<file path="src/rtl/debouncer_bank.sv">
// debouncer_bank: multi-channel input debouncer.
// Each channel passes its raw input through a two-stage synchroniser, then
// requires the synchronised level to differ from the debounced level for a
// full stability interval before the debounced level follows it. A shared
// prescaler slows the stability timers down so long debounce times do not
// need wide per-channel counters. Rising/falling edge pulses and the
// aggregate "changed" flag are registered alongside the debounced level.

module debouncer_bank #(
   parameter int                      channelCount             = 8,
   parameter int                      timerWidth               = 16,
   parameter int                      timerInitializationValue = 50000,
   parameter int                      tickDivisor              = 1,
   parameter logic [channelCount-1:0] resetValue               = {channelCount{1'b0}}
) (
   input  logic                    clock,
   input  logic                    reset,
   input  logic                    enable,
   input  logic [channelCount-1:0] dataIn,
   output logic [channelCount-1:0] dataOut,
   output logic [channelCount-1:0] risingEdge,
   output logic [channelCount-1:0] fallingEdge,
   output logic                    changed
);

   // A divisor of 1 would give a zero-width counter, so keep at least one bit.
   localparam int prescWidth = (tickDivisor > 1) ? $clog2(tickDivisor) : 1;
   localparam logic [prescWidth-1:0] lastCount   = prescWidth'(tickDivisor - 1);
   localparam logic [timerWidth-1:0] reloadValue = timerWidth'(timerInitializationValue);

   logic [channelCount-1:0] sync1;
   logic [channelCount-1:0] sync2;
   logic [prescWidth-1:0]   prescaler;
   logic                    tick;
   logic [timerWidth-1:0]   timer [channelCount];
   logic [channelCount-1:0] commit;

   // The prescaler only advances while enabled; tick marks its last count.
   always_comb begin
      tick = enable && (prescaler == lastCount);
   end

   // A channel commits when its synchronised level still disagrees with the
   // debounced level after the timer has fully drained; this does not wait
   // for a tick, so the timer can never be asked to go below zero.
   always_comb begin
      commit = '0;
      for (int i = 0; i < channelCount; i++) begin
         commit[i] = (sync2[i] != dataOut[i]) && (timer[i] == '0);
      end
   end

   // Two-stage synchroniser; only sync2 is used by the decision logic.
   always_ff @(posedge clock) begin
      if (reset) begin
         sync1 <= resetValue;
         sync2 <= resetValue;
      end else begin
         sync1 <= dataIn;
         sync2 <= sync1;
      end
   end

   // Shared prescaler counter: wraps on tick and freezes while disabled.
   always_ff @(posedge clock) begin
      if (reset) begin
         prescaler <= '0;
      end else if (enable) begin
         if (tick) begin
            prescaler <= '0;
         end else begin
            prescaler <= prescaler + prescWidth'(1);
         end
      end
   end

   // Per-channel stability timer and debounced level. Agreement always
   // reloads the timer (even while disabled) so any disagreement must be
   // continuous for its whole interval; a commit reloads it for the next one.
   always_ff @(posedge clock) begin
      if (reset) begin
         dataOut <= resetValue;
         for (int i = 0; i < channelCount; i++) begin
            timer[i] <= reloadValue;
         end
      end else begin
         for (int i = 0; i < channelCount; i++) begin
            if (sync2[i] == dataOut[i]) begin
               timer[i] <= reloadValue;
            end else if (commit[i]) begin
               dataOut[i] <= sync2[i];
               timer[i]   <= reloadValue;
            end else if (tick) begin
               timer[i] <= timer[i] - timerWidth'(1);
            end
         end
      end
   end

   // Edge pulses and the aggregate flag are registered in the same edge that
   // updates dataOut, so they are visible exactly in the following cycle.
   always_ff @(posedge clock) begin
      if (reset) begin
         risingEdge  <= '0;
         fallingEdge <= '0;
         changed     <= 1'b0;
      end else begin
         risingEdge  <= commit & sync2;
         fallingEdge <= commit & ~sync2;
         changed     <= |commit;
      end
   end

endmodule

</file>
<file path="config.mk">
export PLATFORM = ihp-sg13g2
export DESIGN_NAME = debouncer_bank
export DESIGN_NICKNAME = d
export VERILOG_FILES = /design/src/rtl/debouncer_bank.sv
export SDC_FILE = /design/constraint.sdc
export NUM_CORES = 1
export LEC_CHECK = 0
export ABC_AREA = 1
export ABC_CLOCK_PERIOD_IN_PS = 4780
export BUFFER_PORTS_ARGS = -buffer_cell sg13g2_buf_4
export CORE_ASPECT_RATIO = 0.9
export CORE_UTILIZATION = 55
export CTS_BUF_LIST = sg13g2_buf_8
export DETAILED_ROUTE_END_ITERATION = 16
export PLACE_DENSITY = 0.79
export SLEW_MARGIN = 20
export SYNTH_ARGS = -nofsm -noshare
export SYNTH_HDL_FRONTEND = slang
export SYNTH_SLANG_ARGS = --single-unit
</file>
<file path="constraint.sdc">
create_clock -name clock -period 4.78 [get_ports clock]
set_clock_uncertainty 0.05 [all_clocks]
set_input_delay 0.478 -clock clock [delete_from_list [all_inputs] [get_ports clock]]
set_output_delay 0.478 -clock clock [all_outputs]
set_load 0.02 [all_outputs]
</file>
# Word level (Yosys, flattened, before mapping)
# Memory sizes are Yosys's and may differ from the RTL's.
# Index checks and enable logic that the tools add are counted.
# totals
register_bits,42
mem_count,1
inputBits,11
mem_bits_rw,128
word_cells,218
# op_classes
n_reduce_logical,26
n_bitwise,36
add_sub_neg,9
eq_ne,16
mux,116
# memory_table
name,words,word_bits,read_ports,rd_clocked_by_memory_dff,wr,line_no,text
timer,8,16,8,0,8,35,logic [timerWidth-1:0] timer [channelCount];
# ops
cell,n
2-to-1 mux 16 bit,24
logical NOT 16 bit,8
subtractor 16 x 1 -> 16 bit (second input constant),8
2-to-1 mux 1 bit,92
bitwise OR 1 bit,24
AND 8 bit,2
AND reduction 2 bit,8
logical AND 1 bit,9
inverter 1 bit,9
== test 1 bit,8
!= test 1 bit,8
inverter 8 bit,1
OR reduction 8 bit,1
adder 1 bit (second input constant),1

# Depth between registers and ports, before layout
# Gate-level depths: netlist (run 1).
# logic_depth
word_depth,8
mapped_depth,15

# Least setup slack after synthesis (run 1)
# No wires, ideal clock.
# synth_timing
kind,reg2reg
from,mem timer[3][0] (netlist: timer[0][48])
to,mem timer[3][14] (netlist: timer[0][62])
n_path_buf,1
synth_period_minus_slack_ns,1.776
t_arrival_ns,1.607
path_stages_with_launch,14
path_slack_ns,3.004
required_ns,4.611
cell_sequence,dfrbpq_1 nor2_2 nand3_1 nor3_2 nand3_1 nor3_2 nand3_1 nor3_2 nand3_1 nand3_1 buf_8 nand2_1 nand2_2 nand2_2
# synth_rtl
item,line_no
from (decl),35

==> flow_summary.toml, run 1 <==
[floorplanning]
rows = 41
dieHeight_um = 193
start_util_pct = 56.3
tap_cells = 0
ioPinCount = 36
dieArea_um2 = 40700
die_width_um = 211
core_area_um2 = 27200

[synth]
netlist_area_um2 = 15300
syn_avg_cell_area_um2 = 15.7
syn_inst = 975
yosys_most_used_dff = "dfrbpq_1"
yosysUniqueCellTypes = 30
synth-seq-area-share_pct = 54.5
yosys_warnings = 1
synth_seq_cells = 170

[clocking]
cts_resized = 0
clock-root-buffer = "buf_8"
cts.reportedPaths.clkPinSlew_ns = 0.03
cts_sinks = 170
cts_buffers = 49
cts_tree = "built"
clock_path_buffers = 3
clkLatencyLatePin_ns = 0.31
postCtsSetupBuffers = 0
holdBufCountCts = 0
htree_levels = 5

[worst_setup_path]
required_ns = 4.91
crit_slowest_cell = "nand3_1"
cp_max_fo = 8
crit-reg2reg-launch = "timer[0][48]"
slowest_delay_ns = 0.25
r2r_slack_ns = 2.29
path_cells = "nor2_2, nand3_1, nor3_2, nand3_1, nor3_2, nand3_1, nor3_2, nand3_1, nand3_1, buf_1, buf_1, o21ai_1"
cp-end-kind = "flop"
cpLargestDelayFamily = "simple AND/OR/NAND/NOR gates"
worst_path_most_repeated_cell = "nand3_1"
ff2ff_path_depth = 12
path_buf_inv = 2
critical_path_class = "reg2reg"
startpoint_type = "flop"
crit_arrival_ns = 2.62
r2r_end = "timer[0][60]"

[sta]
drv_fanout = 1
drv_slew = 0
fin_ws_ns = 2.29
rsz0062_at_grt = "no"
period_share_pct = 52.2
tns_ns = 0
period_minus_slack_ns = 2.49
hold_viol = 0
worstMarginPinSlew_ns = 0.397
max_clock_freq_mhz = 401
slew_headroom_pct = 84.2
final-setup-viol-count = 0

[route]
wl_um = 22700
dr.pass1.iters = 4
drt-metal2-wl_um = 12700
wire_per_inst_um = 18.3
route.metal3.wl_um = 9340
drt_drc_violations_left = 0
vias = 6460
post_drt_via_cell_ratio = 5.21
ant_nets = 0
drtIter0Drc = 378
top_layer = "Metal4"
metal4WireLength_um = 608

[min_path]
worstHoldStart = "sync1[2]"
min_to = "sync2[2]"
min_path_type = "reg2reg"
hold_depth = 1

[power_and_ir_drop]
powerDensity_nw_per_um2 = 177
vdd_ir_drop_max_mv = 4.39
p_leak_nw = 665
finalPower_mw = 3.20

[cells_and_area]
antenna_cells = 0
drive_above_1_share_pct = 10.0
fillers = 1335
seq_area_um2 = 8330
area_growth_pct = 18.3
utilization_pct = 66.6
multiInputGateArea_um2 = 5760
fin_nets = 1242

[placement]
place_ws_ns = 2.34
portBuffers = 35
dp_hpwl_um = 17100
gp_congestion = 0.477

[job]
cap_violations = 0

[global_route]
grt_antenna_before_repair = 0
overflow = 0
grt_pass1_vias = 6382
grt.total_usage_pct = 7.72
grt_pass1_wl_um = 37400
grt_max_degree = 17

[run_status]
violations = "fanout limit"
run_status = "finished with violations"
## registers in the layout, indices dropped and copies added, names as in the netlist
signal	flops
timer	128
sync2	8
fallingEdge	8
risingEdge	8
prescaler	1
sync1	8
changed	1
dataOut	8
## placed cells by master (no fill, tap or decap)
master	netlist	layout
or2_1	1	1
a22oi_1	9	9
nand2_2	8	8
buf_8	2	49
dfrbpq_1	170	170
inv_4	1	1
buf_1	9	28
nand3b_1	5	5
o21ai_1	143	143
tiehi	1	170
inv_1	145	155
a21o_1	2	2
and2_1	8	8
nand2_1	120	120
nor3_1	18	18
nor3_2	21	21
nor2_2	6	6
nand2b_1	23	23
buf_4	3	35
nor2b_1	39	39
xor2_1	10	10
nand3_1	60	60
inv_2	4	4
nor2_1	82	82
xnor2_1	29	29
nand4_1	2	2
a21oi_1	37	37
nor4_1	4	4
## layout make-up
cell class	instances	area share (%)
clock inverters	10	0.301
clock buffers	49	6.39
repair buffers	63	3.93
multi-input cells	627	31.9
inverters	150	4.59
flip-flops and latches	170	46.1
tie cells	170	6.83
## power breakdown
part	internal [mW]	switching (mW)
sequential	1.90	0.0151
clock	0.756	0.412
combinational	0.0386	0.0747
total	2.70	0.502
## cells by family after synthesis
group	after synthesis	share of synthesized area, %
and+or+nand+nor	397	22.5
other	1	0.0475
DFF	170	54.5
AOI/OAI and AO/OA	191	11.5
xor gates and xnor gates	39	3.71
buffers and inverters	177	7.70
## synthesized netlist by cell type, types with 2 or more instances
cell,instances,share of area (%)
a21o_1,2,0.17
nor3_1,18,1.1
nand4_1,2,0.14
nand2_1,120,5.7
nand3b_1,5,0.42
buf_4,3,0.29
nor2b_1,39,2.3
and2_1,8,0.48
xor2_1,10,0.95
a21oi_1,37,2.2
inv_1,145,5.2
buf_2,11,0.65
o21ai_1,143,8.5
buf_1,9,0.43
nor4_1,4,0.29
dfrbpq_1,170,55
buf_16,2,0.59
nand2b_1,23,1.4
xnor2_1,29,2.8
buf_8,2,0.31
a22oi_1,9,0.64
nand2_2,8,0.57
nand3_1,60,3.6
inv_2,4,0.19
nor3_2,21,2.2
nor2_2,6,0.43
nor2_1,82,3.9
## per-layer routing
| metal | up-vias | global-route usage, % |
|---|---|---|
| Metal3 | 140 | 11.6 |
| Metal1 | 3618 | - |
| Metal5 | - | 0 |
| Metal2 | 2702 | 20.4 |
| Metal4 | 0 | 0 |
## stage by stage
step | instance area, um2 | hold slack (ns) | cells
2_1_floorplan | 16500 | 0.196 | 1144
3_3_place_gp | 16900 | 0.197 | 1180
3_5_place_dp | 16900 | 0.198 | 1180
4_1_cts | 18100 | 0.203 | 1239
5_1_grt | 18100 | 0.211 | 1239
6_report | 18100 | 0.204 | 1239
## worst max-delay path by stage
| stage | depth (start not counted) | startpoint | end |
|---|---|---|---|
| floorplan | 13 | timer[0][48] | timer[0][62] |
| global placement | 12 | timer[0][48] | timer[0][61] |
| detailed placement | 12 | timer[0][48] | timer[0][48] |
| CTS | 12 | timer[0][48] | timer[0][48] |
| global route | 12 | timer[0][48] | timer[0][59] |
| finish | 12 | timer[0][48] | timer[0][60] |
Note: power is estimated with default switching activity, not from simulation.
==> run 2: changes to the inputs <==
--- a/config.mk
+++ b/config.mk
@@ -6,7 +6,7 @@
 export NUM_CORES = 1
 export LEC_CHECK = 0
 export ABC_AREA = 1
-export ABC_CLOCK_PERIOD_IN_PS = 4780
+export ABC_CLOCK_PERIOD_IN_PS = 2500
 export BUFFER_PORTS_ARGS = -buffer_cell sg13g2_buf_4
 export CORE_ASPECT_RATIO = 0.9
 export CORE_UTILIZATION = 55
==> constraint.sdc (replaced) <==
create_clock -name clock -period 2.5 [get_ports clock]
set_clock_uncertainty 0.05 [all_clocks]
set_input_delay 0.25 -clock clock [delete_from_list [all_inputs] [get_ports clock]]
set_output_delay 0.25 -clock clock [all_outputs]
set_load 0.02 [all_outputs]
==> run 2 against run 1 <==
  * Maximum frequency increased by 10%
  * The run still ends with fanout limit unresolved
  * Critical path depth decreased by 1
  * Sequential power increased by 91%
  * Power increased by 91%
  * Setup slack got worse by 2.0 ns
  * Wire length decreased by 1.6%
  * Die area unchanged
==> flow_summary.toml, run 2 (same netlist as run 1, synthesis figures left out) <==
[worst_setup_path]
ff2ff_path_depth = 11
slowest_delay_ns = 0.26
cpLargestDelayFamily = "simple AND/OR/NAND/NOR gates"
required_ns = 2.63
critical_path_depth = 11
cp_max_fo = 8
crit_arrival_ns = 2.39
critical_path_class = "reg2reg"
path_buf_inv = 1
path_cells = "nor3_2, nand2_1, nor3_2, nand3_1, nor3_2, nand3_1, nor3_2, nand2_2, nand3_1, buf_1, a21oi_1"
worst_path_most_repeated_cell = "nor3_2"
startpoint_type = "flop"
crit_slowest_cell = "nand3_1"
cp-end-kind = "flop"

[route]
drtIter0Drc = 288
drt-metal2-wl_um = 12600
metal4WireLength_um = 477
top_layer = "Metal5"
vias = 6396
drt_drc_violations_left = 0
wire_per_inst_um = 18.0
route.metal3.wl_um = 9210
dr.pass1.iters = 4
ant_nets = 0
wl_um = 22300
post_drt_via_cell_ratio = 5.15

[sta]
drv_slew = 0
hold_viol = 0
period_minus_slack_ns = 2.26
worstMarginPinSlew_ns = 0.399
rsz0062_at_grt = "no"
whs_ns = 0.0418
final-setup-viol-count = 0
slew_headroom_pct = 84.1
tns_ns = 0
max_clock_freq_mhz = 443
period_share_pct = 90.4
drv_fanout = 1

[cells_and_area]
area_growth_pct = 18.6
regMostFlops = "timer"
largest_reg_flops = 128
layout_common_cells = "dfrbpq_1, tiehi, inv_1"
drive_above_1_share_pct = 9.99
stdcell_area_um2 = 18100
antenna_cells = 0
fin_nets = 1244
fillers = 1332

[clocking]
cts_sinks = 170
clock-root-buffer = "buf_8"
cts_tree = "built"
cts_buffers = 49
clock_path_buffers = 3
clkLatencyLatePin_ns = 0.31
holdBufCountCts = 0
htree_levels = 5
postCtsSetupBuffers = 0
cts.reportedPaths.clkPinSlew_ns = 0.03
cts_resized = 0

[run_status]
violations = "fanout limit"
run_status = "finished with violations"

[global_route]
grt.total_usage_pct = 7.67
grt_antenna_before_repair = 0
grt_pass1_vias = 6491
overflow = 0
grt_pass1_wl_um = 37300
grt_max_degree = 17

[placement]
dp_hpwl_um = 16400
portBuffers = 35
placed_cell_area_um2 = 16900
gp_congestion = 0.475

[floorplanning]
die_width_um = 211
ioPinCount = 36
dieHeight_um = 193
tap_cells = 0
core_area_um2 = 27200
rows = 41
dieArea_um2 = 40700
start_util_pct = 56.3

[power_and_ir_drop]
powerDensity_nw_per_um2 = 338
p_leak_nw = 664
vdd_ir_drop_max_mv = 5.71

[min_path]
min_path_type = "in2reg"
hold_depth = 2

[job]
cap_violations = 0
[run 2: cell types whose count changed in the layout (fill, tap and decap cells not counted)]
| cell | delta |
|---|---|
| buf_1 | -1 |
| dlygate4sd3_1 | +3 |
[run 2: stage by stage]
step | utilization [%] | power (mW) | std cells | setup WS [ns]
finish | 66.7 | 6.13 | 1241 | 0.241
global route | 66.7 | 6.32 | 1241 | 0.0288
CTS | 66.5 | 6.16 | 1238 | 0.278
detailed placement | 62.1 | 3.91 | 1179 | 0.297
global placement | 62.1 | 3.90 | 1179 | 0.374
floorplan | - | 3.86 | 1144 | 0.724
[run 2: worst paths after layout]
kind | start | endpoint | slack (ns)
setup / recovery | timer[0][0] | timer[0][0] | 0.24
hold / removal | dataIn[5] | sync1[5] | 0.04
setup reg to reg | timer[0][0] | timer[0][0] | 0.24
hold reg to reg | sync1[4] | sync2[4] | 0.21
[run 2: metal layers]
metal,global-route usage (%),up-vias
Metal5,0,-
Metal4,0,7
Metal3,11.8,93
Metal2,19.8,2663
Metal1,-,3633
[run 2: worst register-to-register path, delay by kind of cell, from the launching register on]
kind | cells | stage delay [ns]
buffers and inverters | 1 | 0.21
and+or+nand+nor | 9 | 1.56
AOI/OAI and AO/OA | 1 | 0.10
DFF | 1 | 0.21
[run 2: power by group]
part	switching, mW	internal (mW)
clock network	0.794	1.45
logic	0.141	0.0761
registers	0.0298	3.64
total	0.965	5.16
[run 2: final cells by class]
type	count	area [um2]	share of cell area (%)
Sequential cell	170	8330	46.0
Multi-Input combinational cell	627	5760	31.8
Tie cell	170	1230	6.81
Clock buffer	49	1160	6.38
Inverter	150	829	4.58
Timing Repair Buffer	65	753	4.16
Clock inverter	10	54.4	0.300
